File: config.mk
export PLATFORM = asap7
export DESIGN_NAME = overflow_interval_recorder
export DESIGN_NICKNAME = d
export VERILOG_FILES = /design/src/rtl/overflow_interval_recorder.sv
export SDC_FILE = /design/constraint.sdc
export NUM_CORES = 1
export LEC_CHECK = 0
export BUFFER_PORTS_ARGS = -buffer_cell BUFx2_ASAP7_75t_R
export CORE_UTILIZATION = 55
export CORNER = TC
export DETAILED_ROUTE_END_ITERATION = 10
export GPL_ROUTABILITY_DRIVEN = 0
export GPL_TIMING_DRIVEN = 0
export PLACE_DENSITY = 0.75
export SKIP_LAST_GASP = 1
export SYNTH_ARGS = -nofsm -noshare
export SYNTH_HDL_FRONTEND = slang
export SYNTH_SLANG_ARGS = --single-unit
File: constraint.sdc
# times in ps, capacitances in fF
create_clock -name clk_i -period 1140 [get_ports clk_i]
set_input_delay 228 -clock clk_i [delete_from_list [all_inputs] [get_ports clk_i]]
set_output_delay 228 -clock clk_i [all_outputs]
set_load 10 [all_outputs]
File: src/rtl/overflow_interval_recorder.sv
// Coalesces overflowing stores into inclusive [first,last] byte intervals and writes each finished one.
// Optional OVF_DESCENDING_EN: stores that end exactly at the current first byte also merge (downward growth).
module overflow_interval_recorder #(
    parameter int unsigned TIMEOUT = 16,
    parameter int unsigned MAX_LEN = 4096
) (
    input  logic        clk_i,
    input  logic        rst_ni,
    input  logic        store_valid_i,
    input  logic [31:0] store_addr_i,
    input  logic [1:0]  store_size_i,
    input  logic        overflow_i,
    input  logic        flush_i,
    output logic        en_write_o,
    output logic [31:0] addr_first_o,
    output logic [31:0] addr_last_o,
    output logic        busy_o
);

    localparam int unsigned    TW      = (TIMEOUT > 1) ? $clog2(TIMEOUT) : 1;
    localparam logic [TW-1:0]  T_LAST  = TW'(TIMEOUT - 1);
    localparam logic [32:0]    LEN_MAX = 33'(MAX_LEN);

    typedef enum logic {IDLE, TRACK} state_e;

    // Saturate a 33-bit end address at the top of the address space.
    function automatic logic [31:0] sat_last(input logic [32:0] end_addr);
        return end_addr[32] ? 32'hFFFF_FFFF : end_addr[31:0];
    endfunction

    function automatic logic [32:0] span_len(input logic [31:0] lo, input logic [31:0] hi);
        return {1'b0, hi} - {1'b0, lo} + 33'd1;
    endfunction

    state_e         state_q, state_d;
    logic [31:0]    first_q, first_d;
    logic [31:0]    last_q, last_d;
    logic [TW-1:0]  timer_q, timer_d;
    logic           sealed_q, sealed_d;

    logic           emit_d;
    logic [31:0]    emit_first_d, emit_last_d;

    logic           ovf_st;
    logic [2:0]     st_bytes;
    logic [32:0]    st_end;
    logic           st_cross;
    logic [31:0]    st_last;
    logic           st_seal;
    logic           asc, desc;
    logic [31:0]    m_first, m_last;
    logic           m_close;

    logic           in_track;
    logic           open_ev, flush_ev, merge_ev, split_ev, end_ev, idle_ev, idle_close;

    // Store span and merge candidates.
    always_comb begin
        unique case (store_size_i)
            2'd0:    st_bytes = 3'd1;
            2'd1:    st_bytes = 3'd2;
            default: st_bytes = 3'd4;
        endcase
    end

    assign ovf_st   = store_valid_i & overflow_i;
    assign st_end   = {1'b0, store_addr_i} + {30'b0, st_bytes} - 33'd1;
    assign st_cross = st_end[32];
    assign st_last  = sat_last(st_end);
    assign st_seal  = st_cross | (span_len(store_addr_i, st_last) >= LEN_MAX);

    // A sealed interval (clamped or already full) can never grow again.
    assign asc = ~sealed_q & ({1'b0, store_addr_i} == ({1'b0, last_q} + 33'd1));
`ifdef OVF_DESCENDING_EN
    assign desc = ~sealed_q & (({1'b0, store_addr_i} + {30'b0, st_bytes}) == {1'b0, first_q});
`else
    assign desc = 1'b0;
`endif

    assign m_first = desc ? store_addr_i : first_q;
    assign m_last  = desc ? last_q : st_last;
    assign m_close = (asc & st_cross) | (span_len(m_first, m_last) >= LEN_MAX);

    // Event classification in TRACK priority order.
    assign in_track   = (state_q == TRACK);
    assign open_ev    = ~in_track & ovf_st;
    assign flush_ev   = in_track & flush_i;
    assign merge_ev   = in_track & ~flush_i & ovf_st & (asc | desc);
    assign split_ev   = in_track & ~flush_i & ovf_st & ~(asc | desc);
    assign end_ev     = in_track & ~flush_i & store_valid_i & ~overflow_i;
    assign idle_ev    = in_track & ~flush_i & ~store_valid_i;
    assign idle_close = idle_ev & (sealed_q | (timer_q == T_LAST));

    always_ff @(posedge clk_i or negedge rst_ni) begin
        if (!rst_ni) begin
            state_q  <= IDLE;
            first_q  <= '0;
            last_q   <= '0;
            timer_q  <= '0;
            sealed_q <= 1'b0;
        end else begin
            state_q  <= state_d;
            first_q  <= first_d;
            last_q   <= last_d;
            timer_q  <= timer_d;
            sealed_q <= sealed_d;
        end
    end

    always_comb begin
        state_d  = state_q;
        first_d  = first_q;
        last_d   = last_q;
        timer_d  = timer_q;
        sealed_d = sealed_q;
        if (open_ev) begin
            first_d  = store_addr_i;
            last_d   = st_last;
            timer_d  = '0;
            sealed_d = 1'b0;
            state_d  = st_seal ? IDLE : TRACK;
        end else if (flush_ev || end_ev || idle_close) begin
            state_d  = IDLE;
            sealed_d = 1'b0;
        end else if (merge_ev) begin
            first_d = m_first;
            last_d  = m_last;
            timer_d = '0;
            if (m_close) begin
                state_d  = IDLE;
                sealed_d = 1'b0;
            end
        end else if (split_ev) begin
            // Old interval leaves this cycle; a new one that is already full waits one cycle.
            first_d  = store_addr_i;
            last_d   = st_last;
            timer_d  = '0;
            sealed_d = st_seal;
        end else if (idle_ev) begin
            timer_d = timer_q + TW'(1);
        end
    end

    always_comb begin
        emit_d       = (open_ev & st_seal) | flush_ev | (merge_ev & m_close) |
                       split_ev | end_ev | idle_close;
        emit_first_d = first_q;
        emit_last_d  = last_q;
        if (open_ev) begin
            emit_first_d = store_addr_i;
            emit_last_d  = st_last;
        end else if (merge_ev) begin
            emit_first_d = m_first;
            emit_last_d  = m_last;
        end
    end

    assign busy_o = in_track;

    always_ff @(posedge clk_i or negedge rst_ni) begin
        if (!rst_ni) begin
            en_write_o   <= 1'b0;
            addr_first_o <= '0;
            addr_last_o  <= '0;
        end else begin
            en_write_o <= emit_d;
            if (emit_d) begin
                addr_first_o <= emit_first_d;
                addr_last_o  <= emit_last_d;
            end
        end
    end

endmodule
Word level (Yosys, flattened, before mapping)
Index checks and enable logic that the tools add are counted.

operators by class
  reduce and logical (&&, ||, !) cells = 14
  order comparisons = 2
  muxes and demuxes = 27
  bitwise gates (word level) = 29
  equal/unequal tests = 6
  $add $sub $neg = 8

operators with widths
  kind                                                                 count
  two-way mux 32 bit                                                   12
  adder 33 x 1 -> 33 bit, second input constant                        2
  greater-or-equal comparator 33 x 13 -> 1 bit, second input constant  2
  subtractor 32 x 32 -> 33 bit                                         2
  adder 32 x 1 -> 33 bit, second input constant                        1
  adder 32 x 3 -> 33 bit                                               1
  equality test 32 x 33 -> 1 bit                                       1
  subtractor 33 x 1 -> 33 bit, second input constant                   1
  two-way mux 4 bit                                                    5
  AND 1 bit                                                            15
  two-way mux 1 bit                                                    9
  nonzero test 3 bit                                                   3
  bitwise OR 1 bit                                                     8
  AND reduction 2 bit                                                  4
  nonzero test 4 bit                                                   2
  inverter 1 bit                                                       6
  case mux 3 bit (2 select lines)                                      1
  adder 4 x 1 -> 4 bit, second input constant                          1
  equality test 4 bit, second input constant                           1
  != test 2 bit, second input constant                                 2
  != test 4 x 3 -> 1 bit, second input constant                        1
  AND reduction 3 bit                                                  1
  equality test 2 x 1 -> 1 bit, second input constant                  1
  logical NOT 2 bit                                                    1
  other kinds (2)                                                      3

word-level totals
  input bits = 39
  register bits = 135

Depth between registers and ports, before layout
Gate-level depths: netlist of run 1.

  depth after elaboration = 15
  depth in mapped cells = 26
  gate-level depth less buffers = 21

Least setup slack after synthesis of run 1
OpenSTA, ideal clock, no wires.

  path type = input-to-reg
  start = in store_addr_i[1]
  end = reg addr_first_o[18]
  path buffers = 4
  arrival time = 960.8 ps
  cell stages on the path = 25
  setup slack = 159.1 ps
  cell sequence = BUFx3 INVx1 AND3x1 AOI21x1 FAx1 INVx1 AOI21x1 AND3x1 OA211x2 BUFx2 OAI22x1 AO221x1 AND3x1 OR3x1 AOI211x1 OR4x1 OA21x2 AND5x1 AND5x1 AND4x1 AO31x2 BUFx6f BUFx6f AO221x1 OA21x2

on the way
  longest elaborated chain between the ends = 13

RTL lines
  element                                       line  text
  start, declared                               10    input logic [31:0] store_addr_i,
  adder 32 x 3 -> 33 bit                        67    assign st_end = {1'b0, store_addr_i} + {30'b0, st_bytes} - 33'd1;
  subtractor 33 x 1 -> 33 bit                   67
  two-way mux 32 bit                            28    return end_addr[32] ? 32'hFFFF_FFFF : end_addr[31:0];
  subtractor 32 x 32 -> 33 bit                  32    return {1'b0, hi} - {1'b0, lo} + 33'd1;
  adder 33 x 1 -> 33 bit                        32
  greater-or-equal comparator 33 x 13 -> 1 bit  70    assign st_seal = st_cross | (span_len(store_addr_i, st_last) >= LEN_MAX);
  bitwise OR 1 bit                              70
  AND 1 bit                                     145   emit_d = (open_ev & st_seal) | flush_ev | (merge_ev & m_close) |
  bitwise OR 1 bit (2 in a row)                 145
  bitwise OR 1 bit (*)                          145
  bitwise OR 1 bit (*) (2 in a row)             146   split_ev | end_ev | idle_close;
  end signal, assigned                          168   addr_first_o <= emit_first_d;
  end, declared                                 15    output logic [31:0] addr_first_o,

Mark *: on every way between the ends. The rest lies on a longest branch, timed or not.
A chain may end at the register's enable or synchronous reset.

Final worst setup path of run 1
  start = in store_addr_i[1]
  end = reg addr_first_o[13]

The elaborated chain is that of the path after synthesis.

==> impl_metrics.sql, run 1 <==
INSERT INTO impl_metrics (metric_group, metric, value, unit) VALUES
('status', 'run_status', 'complete, no violations', ''),
('clock_tree', 'cts_repair_resize_count', '0', ''),
('yosys', 'synth_top_area_frac', '0.226', ''),
('clock_tree', 'clk_tree_root_cell', 'BUFx4_ASAP7_75t_R', ''),
('floorplanning', 'die_width', '22.3', 'um'),
('sta', 'timing.hold.ws', '57.9', 'ps'),
('yosys', 'syn-instance-count', '1865', ''),
('yosys', 'netlist.top_cell.by_area', 'DFFASRHQNx1_ASAP7_75t_R', ''),
('yosys', 'netlist_top_cells_count', '165 x AO21x1_ASAP7_75t_R, 147 x INVx1_ASAP7_75t_R, 135 x DFFASRHQNx1_ASAP7_75t_R, 128 x AND3x1_ASAP7_75t_R, 122 x NOR2x1_ASAP7_75t_R', ''),
('drt', 'wl_m4', '840', 'um'),
('sta', 'finalHoldViolCount', '0', ''),
('setup_path', 'crit_type', 'in2reg', ''),
('setup_path', 'largest_fanout_of_any_net_on_the_critical_path', '10', ''),
('global_route', 'number_of_global_route_vias_before_repair', '17100', ''),
('min_path', 'hold_path.class', 'reg2reg', ''),
('power_and_ir_drop', 'leakage', '180', 'nW'),
('drt', 'dr.first_iter.drc_count', '648', ''),
('clock_tree', 'cts_post_setup_buffers_inserted', '0', ''),
('power_and_ir_drop', 'vdd.ir_drop.worst', '0.00279', 'V'),
('yosys', 'synth.distinct_cells', '44', ''),
('yosys', 'postSynth.asyncResetShare', '1.00', ''),
('min_path', 'end_point_of_the_worst_hold_path', 'timer_q[3]$_DFFE_PN0P_', ''),
('setup_path', 'timing.critical_path.to_type', 'flop', ''),
('setup_path', 'worst-endpoint-required', '1203', 'ps'),
('yosys', 'syn_warnings', '1', ''),
('sta', 'worst_slew_pin_slew', '156', 'ps'),
('setup_path', 'critical_path.reg2reg.endpoint', 'addr_first_o[13]$_DFFE_PN0P_', ''),
('drt', 'vias', '19900', ''),
('floorplanning', 'design.die.area', '498', 'sq um'),
('sta', 'fin_max_slew_vios', '0', ''),
('placement', 'dp.final_hpwl', '5260', 'um'),
('final_layout', 'sequential_cell_area', '51.2', 'sq um'),
('floorplanning', 'initial_core_util', '0.561', ''),
('min_path', 'hold_path_startpoint', 'timer_q[3]$_DFFE_PN0P_', ''),
('drt', 'm2_wire_length', '2210', 'um'),
('clock_tree', 'cts_hold_buffers', '0', ''),
('final_layout', 'antennaDiodeCount', '0', ''),
('yosys', 'most_frequently_used_cell_type_in_the_post_synthesis_netlist', 'AO21x1_ASAP7_75t_R', ''),
('sta', 'clock_skew', '7.84', 'ps'),
('sta', 'worst_slew_margin_rel', '0.513', ''),
('floorplanning', 'io_pins', '105', ''),
('sta', 'finalSetupViolations', '0', ''),
('yosys', 'ys_seq_area_frac', '0.226', ''),
('placement', 'place.port_buffers', '88', ''),
('global_route', 'overflow', '0', ''),
('sta', 'fin_tns_setup', '0', 'ps'),
('drt', 'vias_per_cell', '8.78', ''),
('setup_path', 'crit_path_start_kind', 'input port', ''),
('final_layout', 'fillCellCount', '2259', ''),
('floorplanning', 'placementRows', '74', ''),
('floorplanning', 'die_height', '22.3', 'um'),
('clock_tree', 'clock_latency', '90', 'ps'),
('drt', 'avgRoutedWirePerCell', '2.88', 'um'),
('power_and_ir_drop', 'power_density', '5680', 'mW/mm^2'),
('setup_path', 'r2r_cells', '20', ''),
('min_path', 'hold-path-cell-count', '1', ''),
('sta', 'layout_worst_path_cycle_share', '0.909', ''),
('clock_tree', 'clock_tree.buffer_depth', '2', ''),
('clock_tree', 'clkTransAtPathRegs', '16', 'ps'),
('sta', 'fmax', '0.965', 'GHz'),
('setup_path', 'timing.reg2reg.setup_slack', '283', 'ps'),
('yosys', 'yosys_register_bits', '135', ''),
('clock_tree', 'tritoncts', 'built', ''),
('yosys', 'dominantRegCellSynth', 'DFFASRHQNx1_ASAP7_75t_R', ''),
('yosys', 'synth_area', '227', 'sq um'),
('global_route', 'grt_first_pass_wirelength', '9570', 'um'),
('floorplanning', 'core', '405', 'sq um'),
('final_layout', 'final_layout_size_suffix_gt1_frac', '0.341', ''),
('clock_tree', 'htree_num_levels', '4', ''),
('drt', 'antenna_violating_nets_post_route', '0', ''),
('sta', 'final.min_clock_period', '1036', 'ps');
## metrics by stage
step / total power, W / std cells / setup slack (ps) / utilization / instance area (sq um)
after floorplan: 0.00111 / 1999 / 159 / - / 233
after global placement: 0.00125 / 2235 / 41.3 / 0.602 / 244
after detailed placement: 0.00126 / 2237 / 34.8 / 0.604 / 244
after CTS: 0.00141 / 2268 / 119 / 0.618 / 250
after global routing: 0.00146 / 2268 / 91.2 / 0.618 / 250
final: 0.00142 / 2268 / 104 / 0.618 / 250
## final cells by class
| type | instances | area share |
|---|---|---|
| Buffer | 141 | 0.0450 |
| Clock buffer | 25 | 0.0198 |
| Clock inverter | 6 | 0.00239 |
| Inverter | 147 | 0.0257 |
| Multi-Input combinational cell | 1441 | 0.632 |
| Sequential cell | 135 | 0.205 |
| Tap cell | 148 | 0.0173 |
| Tie cell | 135 | 0.0236 |
| Timing Repair Buffer | 90 | 0.0293 |
## critical path, cell delays in order
cell	delay, ps
BUFx2_ASAP7_75t_R	16
BUFx3_ASAP7_75t_R	26
INVx1_ASAP7_75t_R	18
AND3x1_ASAP7_75t_R	30
AOI21x1_ASAP7_75t_R	13
FAx1_ASAP7_75t_R	56
INVx1_ASAP7_75t_R	45
AOI21x1_ASAP7_75t_R	49
AND3x1_ASAP7_75t_R	48
OA211x2_ASAP7_75t_R	35
BUFx2_ASAP7_75t_R	27
OAI22x1_ASAP7_75t_R	28
AO221x1_ASAP7_75t_R	47
AND3x1_ASAP7_75t_R	35
OR3x1_ASAP7_75t_R	40
AOI211x1_ASAP7_75t_R	34
OR4x1_ASAP7_75t_R	28
OA21x2_ASAP7_75t_R	23
AND5x1_ASAP7_75t_R	38
AND5x1_ASAP7_75t_R	41
AND4x1_ASAP7_75t_R	45
AO31x2_ASAP7_75t_R	32
BUFx6f_ASAP7_75t_R	24
BUFx6f_ASAP7_75t_R	24
AO221x1_ASAP7_75t_R	32
OA21x2_ASAP7_75t_R	25
## sequential cells by signal (all words and copies together) (netlist names)
signal	count
first_q	32
busy_o	1
timer_q	4
sealed_q	1
addr_first_o	32
last_q	32
addr_last_o	32
en_write_o	1
## routing by layer
| metal | GRT usage | share of wire |
|---|---|---|
| M4 | 0.0382 | 0.13 |
| M5 | 0.0354 | 0.035 |
| M6 | 0 | 0 |
| M2 | 0.352 | 0.34 |
| M3 | 0.316 | 0.50 |
| M7 | 0 | 0 |
## placed cells by master, fill, tap and decap left out, types with 6 or more instances in the layout
cell type	n
NAND3x1_ASAP7_75t_R	20
OR2x2_ASAP7_75t_R	38
AND3x1_ASAP7_75t_R	128
AOI211x1_ASAP7_75t_R	15
NOR3x1_ASAP7_75t_R	20
AOI21x1_ASAP7_75t_R	76
BUFx10_ASAP7_75t_R	22
DFFASRHQNx1_ASAP7_75t_R	135
AOI221x1_ASAP7_75t_R	6
XNOR2x2_ASAP7_75t_R	78
OA22x2_ASAP7_75t_R	8
AO32x1_ASAP7_75t_R	15
AO221x1_ASAP7_75t_R	53
BUFx2_ASAP7_75t_R	205
AOI22x1_ASAP7_75t_R	12
NAND2x1_ASAP7_75t_R	98
BUFx3_ASAP7_75t_R	11
OA211x2_ASAP7_75t_R	47
OAI21x1_ASAP7_75t_R	50
OAI22x1_ASAP7_75t_R	7
AND5x1_ASAP7_75t_R	22
NOR2x1_ASAP7_75t_R	122
AND4x1_ASAP7_75t_R	42
INVx1_ASAP7_75t_R	147
OR3x1_ASAP7_75t_R	67
AO22x1_ASAP7_75t_R	17
OR5x1_ASAP7_75t_R	12
OR4x1_ASAP7_75t_R	32
MAJx2_ASAP7_75t_R	13
AO31x2_ASAP7_75t_R	13
BUFx6f_ASAP7_75t_R	10
TIEHIx1_ASAP7_75t_R	135
AO21x1_ASAP7_75t_R	165
OA21x2_ASAP7_75t_R	113
AND2x2_ASAP7_75t_R	100
XOR2x2_ASAP7_75t_R	39
## how the worst max path moves through the flow
| stage | startpoint | endpoint | slack, ps | depth (start not counted) |
|---|---|---|---|---|
| 2_1_floorplan | store_addr_i[1] | addr_first_o[18]$_DFFE_PN0P_ | 159 | 25 |
| 3_3_place_gp | store_size_i[1] | addr_first_o[13]$_DFFE_PN0P_ | 41 | 25 |
| 3_5_place_dp | store_addr_i[1] | addr_first_o[13]$_DFFE_PN0P_ | 35 | 26 |
| 4_1_cts | store_addr_i[1] | addr_first_o[13]$_DFFE_PN0P_ | 119 | 26 |
| 5_1_grt | store_addr_i[1] | addr_first_o[23]$_DFFE_PN0P_ | 91 | 26 |
| 6_report | store_addr_i[1] | addr_first_o[13]$_DFFE_PN0P_ | 104 | 26 |
## power by group
group	internal, W	total [W]	switching (W)
clock network	0.0000921	0.000155	0.0000629
logic	0.000423	0.000977	0.000554
registers	0.000231	0.000288	0.0000560
total	0.000747	0.00142	0.000672
## cell families (layout without fill, tap and decap cells)
kind of cell | after synthesis | in the layout | synth area share
other | 1 | 135 | 0.000193
and+or+nand+nor | 703 | 703 | 0.293
DFF | 135 | 135 | 0.226
adders and majority gates | 14 | 14 | 0.00842
xor gates and xnor gates | 117 | 117 | 0.0827
buffers and inverters | 288 | 409 | 0.0779
AOI/OAI and AO/OA | 607 | 607 | 0.312
Power figures use the tool's default switching activity.
==> run 2, diff against run 1 <==
Settings changed: ABC_AREA set to 1.
Clock period 1140 ps to 970 ps, I/O delays scaled along.
==> run 2 against run 1 <==
Area after synthesis up 7.5%. Global-route usage down 1.5 points. Non-clock buffer count down 63. Die area up 6.8%. Cell count up 9.4%. Synthesized cell count up 12%. Clock power up 9.7%.
==> impl_metrics.sql, run 2 <==
INSERT INTO impl_metrics (metric_group, metric, value, unit) VALUES
('status', 'run_status', 'complete, no violations', ''),
('clock_tree', 'cts_num_sinks', '135', ''),
('setup_path', 'critPathMaxStageDelay', '44', 'ps'),
('sta', 'fmax', '1.10', 'GHz'),
('clock_tree', 'cts_repair_resize_count', '0', ''),
('clock_tree', 'tritoncts', 'built', ''),
('drt', 'm3RoutedLength', '2960', 'um'),
('setup_path', 'timing.reg2reg.setup_slack', '164', 'ps'),
('yosys', 'synth_area', '244', 'sq um'),
('final_layout', 'fillCellCount', '2396', ''),
('power_and_ir_drop', 'power.share.sequential', '0.161', ''),
('global_route', 'number_of_global_route_vias_before_repair', '16400', ''),
('global_route', 'largest_net_degree_at_the_start_of_global_routing', '48', ''),
('yosys', 'most_frequently_used_cell_type_in_the_post_synthesis_netlist', 'INVx1_ASAP7_75t_R', ''),
('drt', 'detail_route.first_pass.iterations', '4', ''),
('sta', 'finalHoldViolCount', '0', ''),
('yosys', 'mapped_avg_cell_area', '0.117', 'sq um'),
('final_layout', 'nets', '2358', ''),
('sta', 'clock_skew', '7.48', 'ps'),
('sta', 'fin_max_slew_vios', '0', ''),
('setup_path', 'critical_path.reg2reg.endpoint', 'addr_first_o[0]$_DFFE_PN0P_', ''),
('clock_tree', 'cts_post_setup_buffers_inserted', '0', ''),
('setup_path', 'r2r_cells', '22', ''),
('min_path', 'end_point_of_the_worst_hold_path', 'addr_first_o[21]$_DFFE_PN0P_', ''),
('setup_path', 'cpMaxStageDelayCell', 'FAx1_ASAP7_75t_R', ''),
('drt', 'wirelength', '6020', 'um'),
('yosys', 'postSynth.asyncResetShare', '1.00', ''),
('power_and_ir_drop', 'p_int', '0.000887', 'W'),
('final_layout', 'layout.cells.most_common', 'INVx1_ASAP7_75t_R', ''),
('sta', 'worst_slew_pin_slew', '172', 'ps'),
('power_and_ir_drop', 'sw_frac_of_total', '0.544', ''),
('global_route', 'gr-usage-all-layers', '0.138', ''),
('yosys', 'synth.distinct_cells', '38', ''),
('clock_tree', 'cts_hold_buffers', '0', ''),
('final_layout', 'antennaDiodeCount', '0', ''),
('final_layout', 'finalNonFillerCells', '2482', ''),
('sta', 'finalSetupViolations', '0', ''),
('yosys', 'netlist_top_cells_count', '336 x INVx1_ASAP7_75t_R, 236 x NOR2x1_ASAP7_75t_R, 216 x OAI21x1_ASAP7_75t_R, 210 x NAND2x1_ASAP7_75t_R, 162 x AO21x1_ASAP7_75t_R', ''),
('floorplanning', 'initial_core_util', '0.559', ''),
('yosys', 'synth_area_leaders', 'DFFASRHQNx1_ASAP7_75t_R 21%, OAI21x1_ASAP7_75t_R 10%, NOR2x1_ASAP7_75t_R 8.5%', ''),
('floorplanning', 'die_height', '23.1', 'um'),
('floorplanning', 'core', '437', 'sq um'),
('floorplanning', 'design.die.area', '532', 'sq um'),
('sta', 'worst_slew_margin_rel', '0.462', ''),
('setup_path', 'cp_arrival', '975', 'ps'),
('placement', 'place.port_buffers', '78', ''),
('clock_tree', 'htree_num_levels', '4', ''),
('clock_tree', 'clock_latency', '94', 'ps'),
('power_and_ir_drop', 'clock_power_share', '0.087', ''),
('drt', 'antenna_violating_nets_post_route', '0', ''),
('drt', 'dr.first_iter.drc_count', '357', ''),
('min_path', 'hold_path.class', 'reg2reg', ''),
('global_route', 'grt_first_pass_wirelength', '9040', 'um'),
('min_path', 'hold-path-cell-count', '3', ''),
('power_and_ir_drop', 'comb_power_share', '0.751', ''),
('sta', 'unrepaired_setup_endpoints_after_global_routing', 'no', ''),
('drt', 'wl_m4', '723', 'um'),
('placement', 'dp.final_hpwl', '5040', 'um'),
('yosys', 'ys_seq_area_frac', '0.210', ''),
('drt', 'm2_wire_length', '2180', 'um'),
('yosys', 'synth_top_area_frac', '0.210', ''),
('power_and_ir_drop', 'leakage', '184', 'nW'),
('setup_path', 'crit_top_cell', 'NOR2x1_ASAP7_75t_R', ''),
('min_path', 'hold_path_startpoint', 'addr_first_o[21]$_DFFE_PN0P_', ''),
('power_and_ir_drop', 'vdd.ir_drop.worst', '0.00265', 'V'),
('clock_tree', 'clock_tree.buffer_depth', '2', ''),
('setup_path', 'timing.critical_path.to_type', 'flop', ''),
('yosys', 'yosys_register_bits', '135', ''),
('placement', 'numPlacedInstances', '2453', ''),
('global_route', 'overflow', '0', ''),
('drt', 'drc_violations_left', '0', ''),
('final_layout', 'area_growth', '9.01', '%'),
('clock_tree', 'clkTransAtPathRegs', '17', 'ps'),
('sta', 'timing.hold.ws', '74.1', 'ps'),
('floorplanning', 'placementRows', '77', ''),
('final_layout', 'layout.cells.most_common_list', '336 x INVx1_ASAP7_75t_R, 236 x NOR2x1_ASAP7_75t_R, 216 x OAI21x1_ASAP7_75t_R', ''),
('setup_path', 'crit_path_start_kind', 'input port', ''),
('drt', 'vias', '18200', ''),
('clock_tree', 'tritoncts.num_buffers', '17', ''),
('setup_path', 'crit_type', 'in2reg', ''),
('sta', 'layout_worst_path_cycle_share', '0.936', ''),
('yosys', 'syn_warnings', '1', ''),
('power_and_ir_drop', 'power_density', '7320', 'mW/mm^2'),
('sta', 'final.min_clock_period', '908', 'ps'),
('final_layout', 'final_layout_size_suffix_gt1_frac', '0.241', ''),
('clock_tree', 'clk_tree_root_cell', 'BUFx4_ASAP7_75t_R', ''),
('drt', 'vias_per_cell', '7.33', ''),
('floorplanning', 'die_width', '23.1', 'um'),
('setup_path', 'worst-endpoint-required', '1037', 'ps'),
('yosys', 'dominantRegCellSynth', 'DFFASRHQNx1_ASAP7_75t_R', ''),
('power_and_ir_drop', 'power.switching', '0.00106', 'W'),
('floorplanning', 'io_pins', '105', ''),
('drt', 'avgRoutedWirePerCell', '2.42', 'um'),
('setup_path', 'start_of_the_worst_register_to_register_path', 'last_q[0]$_DFFE_PN0P_', ''),
('setup_path', 'largest_fanout_of_any_net_on_the_critical_path', '10', ''),
('yosys', 'syn-instance-count', '2085', ''),
('yosys', 'netlist.top_cell.by_area', 'DFFASRHQNx1_ASAP7_75t_R', ''),
('job', 'max_cap_violations', '0', '');
==> run 2: changes by cell type in the layout (fill, tap and decap cells not counted), moves of 75 or more <==
cell and change:
OAI21x1_ASAP7_75t_R +166, OA21x2_ASAP7_75t_R -93, NOR2x1_ASAP7_75t_R +114, XOR2x2_ASAP7_75t_R +75
AND3x1_ASAP7_75t_R -81, INVx1_ASAP7_75t_R +189, NAND3x1_ASAP7_75t_R +94, NAND2x1_ASAP7_75t_R +112
==> run 2: worst max-delay path: cells and delay by family <==
| family | cells | cell delay, ps |
|---|---|---|
| adder cells (fa/ha/maj) | 1 | 44 |
| XOR/XNOR | 2 | 63 |
| AND/OR/NAND/NOR | 15 | 299 |
| AO/OA/AOI/OAI | 9 | 232 |
| buffers and inverters | 5 | 126 |
==> run 2: worst max-delay path by stage <==
stage,startpoint,to,slack [ps]
CTS,store_addr_i[1],addr_first_o[12]$_DFFE_PN0P_,69
floorplan,store_addr_i[1],addr_first_o[19]$_DFFE_PN0P_,77
global route,store_addr_i[1],addr_first_o[12]$_DFFE_PN0P_,33
finish,store_addr_i[1],addr_first_o[12]$_DFFE_PN0P_,62
global placement,store_addr_i[1],addr_first_o[0]$_DFFE_PN0P_,-15
detailed placement,store_addr_i[1],addr_first_o[8]$_DFFE_PN0P_,-26
==> run 2: cell type report <==
class | count | area (sq um) | area share
well taps | 154 | 4.49 | 0.0169
inverters | 353 | 15.7 | 0.0590
repair buffers | 80 | 6.59 | 0.0248
clock buffers | 24 | 4.64 | 0.0174
clock inverters | 5 | 0.408 | 0.00154
flip-flops and latches | 135 | 51.2 | 0.192
multi-input cells | 1508 | 168 | 0.633
plain buffers | 88 | 8.60 | 0.0323
tie cells | 135 | 5.90 | 0.0222
==> run 2: cells by family (layout without fill, tap and decap cells) <==
logic type / Yosys count / count (layout) / synth area share
XOR/XNOR: 153 / 153 / 0.101
flip-flops: 135 / 135 / 0.210
AO/OA/AOI/OAI: 546 / 546 / 0.241
other: 1 / 135 / 0.000179
adder cells (fa/ha/maj): 2 / 2 / 0.00137
AND/OR/NAND/NOR: 807 / 807 / 0.347
buffers and inverters: 441 / 550 / 0.0996
==> run 2: metal layers <==
layer,track usage,up-vias,share of wire
M1,-,6895,-
M2,0.318,10000,0.36
M3,0.277,1169,0.49
M4,0.0481,120,0.12
M5,0.0306,2,0.025
M6,0,2,0
M7,0,-,0
==> run 2: through the flow <==
stage               utilization  area (sq um)  power [W]  setup slack (ps)  TNS, ps
finish                    0.609           266    0.00195              61.7        0
global placement          0.595           260    0.00176             -15.4     -655
CTS                       0.609           266    0.00195              69.0        0
floorplan                     -           250    0.00159              76.8        0
global route              0.609           266    0.00202              33.1        0
detailed placement        0.597           261    0.00177             -26.1    -1280
==> run 2: power groups by stage <==
stage	Clock (W)	Sequential, W	Combinational [W]
after floorplan	0	0.000304	0.00129
after global placement	0	0.000316	0.00144
after detailed placement	0	0.000316	0.00146
after CTS	0.000172	0.000313	0.00146
after global routing	0.000178	0.000317	0.00152
final	0.000170	0.000314	0.00146
==> run 3, diff against run 2 <==
Settings changed: CELL_PAD_IN_SITES_DETAIL_PLACEMENT set to 0, CELL_PAD_IN_SITES_GLOBAL_PLACEMENT set to 1, CORE_UTILIZATION 55 to 50, GPL_TIMING_DRIVEN 0 to unset, PLACE_DENSITY 0.75 to unset, PLACE_DENSITY_LB_ADDON set to 0.1.
Clock period 970 ps to 910 ps, I/O delays scaled along.
==> run 3 against run 2 <==
Clock skew grew 9.3 ps. Setup slack gained 6.3 ps. Core utilization shrank 4.4 points. Total power grew 11%. Global-route usage shrank 1.0 points. Cell count grew 2.3%. Critical path depth shrank 2. Die area grew 9.1%. Critical path type unchanged. Critical endpoint unchanged.
==> impl_metrics.sql, run 3 (synthesis gave the netlist of run 2 again) <==
INSERT INTO impl_metrics (metric_group, metric, value, unit) VALUES
('clock_tree', 'clkTransAtPathRegs', '13', 'ps'),
('clock_tree', 'clock_tree.buffer_depth', '2', ''),
('placement', 'dp.final_hpwl', '5050', 'um'),
('min_path', 'hold_path_startpoint', 'addr_first_o[29]$_DFFE_PN0P_', ''),
('clock_tree', 'htree_num_levels', '4', ''),
('sta', 'layout_worst_path_cycle_share', '0.925', ''),
('setup_path', 'cp_arrival', '902', 'ps'),
('global_route', 'gr-usage-all-layers', '0.128', ''),
('final_layout', 'fillCellCount', '2787', ''),
('sta', 'worst_slew_pin_slew', '308', 'ps'),
('sta', 'final.min_clock_period', '842', 'ps'),
('power_and_ir_drop', 'design_power_total', '0.00215', 'W'),
('sta', 'fin_max_slew_vios', '0', ''),
('floorplanning', 'initial_core_util', '0.506', ''),
('drt', 'dr.first_iter.drc_count', '261', ''),
('sta', 'post-route-worst-setup-slack', '68.0', 'ps'),
('drt', 'avgRoutedWirePerCell', '2.37', 'um'),
('power_and_ir_drop', 'sw_frac_of_total', '0.536', ''),
('final_layout', 'nets', '2405', ''),
('clock_tree', 'cts_num_sinks', '135', ''),
('drt', 'detail_route.first_pass.iterations', '3', ''),
('drt', 'vias_per_cell', '7.10', ''),
('power_and_ir_drop', 'clock_power_share', '0.111', ''),
('final_layout', 'layout.cells.most_common_list', '335 x INVx1_ASAP7_75t_R, 236 x NOR2x1_ASAP7_75t_R, 216 x OAI21x1_ASAP7_75t_R', ''),
('sta', 'finalSetupViolations', '0', ''),
('placement', 'place.port_buffers', '104', ''),
('global_route', 'number_of_global_route_vias_before_repair', '16600', ''),
('sta', 'clock_skew', '16.8', 'ps'),
('final_layout', 'layout.cells.most_common', 'INVx1_ASAP7_75t_R', ''),
('clock_tree', 'tritoncts', 'built', ''),
('power_and_ir_drop', 'power.switching', '0.00115', 'W'),
('floorplanning', 'design.die.area', '580', 'sq um'),
('placement', 'post_place_worst_slack', '-7.57', 'ps'),
('clock_tree', 'clk_tree_root_cell', 'BUFx8_ASAP7_75t_R', ''),
('drt', 'antenna_violating_nets_post_route', '0', ''),
('clock_tree', 'clock_latency', '91', 'ps'),
('setup_path', 'crit_path_start', 'store_size_i[1]', ''),
('floorplanning', 'placementRows', '81', ''),
('min_path', 'hold_path.class', 'reg2reg', ''),
('final_layout', 'finalInstanceArea', '272', 'sq um'),
('power_and_ir_drop', 'power_density', '7920', 'mW/mm^2'),
('drt', 'vias', '18000', ''),
('placement', 'postPlaceCellArea', '264', 'sq um'),
('global_route', 'overflow', '0', ''),
('power_and_ir_drop', 'leakage', '191', 'nW'),
('status', 'run_status', 'complete, no violations', ''),
('job', 'max_cap_violations', '0', ''),
('sta', 'finalHoldViolCount', '0', ''),
('floorplanning', 'die_height', '24.1', 'um'),
('sta', 'unrepaired_setup_endpoints_after_global_routing', 'no', ''),
('final_layout', 'area_growth', '11.5', '%'),
('sta', 'fmax', '1.19', 'GHz'),
('power_and_ir_drop', 'vdd.ir_drop.worst', '0.00429', 'V'),
('floorplanning', 'core', '482', 'sq um'),
('power_and_ir_drop', 'power.share.sequential', '0.154', ''),
('power_and_ir_drop', 'p_int', '0.00100', 'W'),
('global_route', 'largest_net_degree_at_the_start_of_global_routing', '82', ''),
('setup_path', 'crit_path_start_kind', 'input port', ''),
('clock_tree', 'cts_hold_buffers', '0', ''),
('final_layout', 'final_layout_size_suffix_gt1_frac', '0.257', ''),
('sta', 'worst_slew_margin_rel', '0.0371', ''),
('clock_tree', 'tritoncts.num_buffers', '17', ''),
('final_layout', 'antennaDiodeCount', '0', ''),
('drt', 'wirelength', '6030', 'um'),
('floorplanning', 'io_pins', '105', ''),
('setup_path', 'crit_type', 'in2reg', ''),
('clock_tree', 'cts_post_setup_buffers_inserted', '0', ''),
('setup_path', 'timing.critical_path.to_type', 'flop', ''),
('power_and_ir_drop', 'comb_power_share', '0.735', ''),
('setup_path', 'largest_fanout_of_any_net_on_the_critical_path', '12', ''),
('clock_tree', 'cts_repair_resize_count', '0', ''),
('setup_path', 'cpMaxStageDelayCell', 'XNOR2x2_ASAP7_75t_R', ''),
('setup_path', 'start_of_the_worst_register_to_register_path', 'last_q[0]$_DFFE_PN0P_', ''),
('setup_path', 'crit_top_cell', 'OAI21x1_ASAP7_75t_R', ''),
('global_route', 'grt_first_pass_wirelength', '9220', 'um'),
('setup_path', 'worst-endpoint-required', '970', 'ps'),
('drt', 'drc_violations_left', '0', ''),
('setup_path', 'critPathMaxStageDelay', '49', 'ps'),
('floorplanning', 'die_width', '24.1', 'um');
==> run 3: layer usage <==
metal	wire length, um	global-route usage	vias to the layer above
M1	-	-	6993
M6	0	0	0
M5	117	0.0262	0
M3	3110	0.270	793
M7	0	0	-
M2	2340	0.294	10100
M4	460	0.0280	104
==> run 3: worst paths after layout <==
check / endpoint / slack [ps] / depth (start not counted)
worst min-delay path: addr_first_o[29]$_DFFE_PN0P_ / 74 / 3
max in group asynchronous: sealed_q$_DFFE_PN0P_ / 610 / 2
min in group asynchronous: addr_last_o[14]$_DFFE_PN0P_ / 110 / 1
worst min register to register: addr_first_o[29]$_DFFE_PN0P_ / 74 / 3
worst max-delay path: addr_first_o[12]$_DFFE_PN0P_ / 68 / 30
worst max register to register: addr_first_o[11]$_DFFE_PN0P_ / 159 / 20
==> run 3: cell type report <==
type	instances	area, sq um	area share
well taps	162	4.72	0.0174
multi-input cells	1508	168	0.619
flip-flops and latches	135	51.2	0.188
tie cells	135	5.90	0.0217
clock buffers	19	5.66	0.0208
clock inverters	13	2.01	0.00740
inverters	353	15.7	0.0578
repair buffers	215	18.4	0.0677
==> run 3: worst max-delay path, delay by kind of cell <==
kind,cells,cell delay (ps)
xor gates and xnor gates,3,127
and+or+nand+nor,11,222
adders and majority gates,1,41
AOI/OAI and AO/OA,7,138
buffers and inverters,8,172
==> run 3: power groups by stage <==
stage	combinational [W]	clock, W	sequential [W]
floorplan	0.00137	0	0.000325
global placement	0.00158	0	0.000334
detailed placement	0.00158	0	0.000334
CTS	0.00159	0.000240	0.000331
global route	0.00166	0.000247	0.000335
finish	0.00158	0.000239	0.000331
==> run 3: through the flow <==
step	cells	TNS (ps)	utilization	hold slack, ps
2_1_floorplan	2219	0	-	71.9
3_3_place_gp	2508	-47.1	0.549	73.5
3_5_place_dp	2508	-121	0.549	73.6
4_1_cts	2540	0	0.565	73.7
5_1_grt	2540	0	0.565	76.5
6_report	2540	0	0.565	73.8
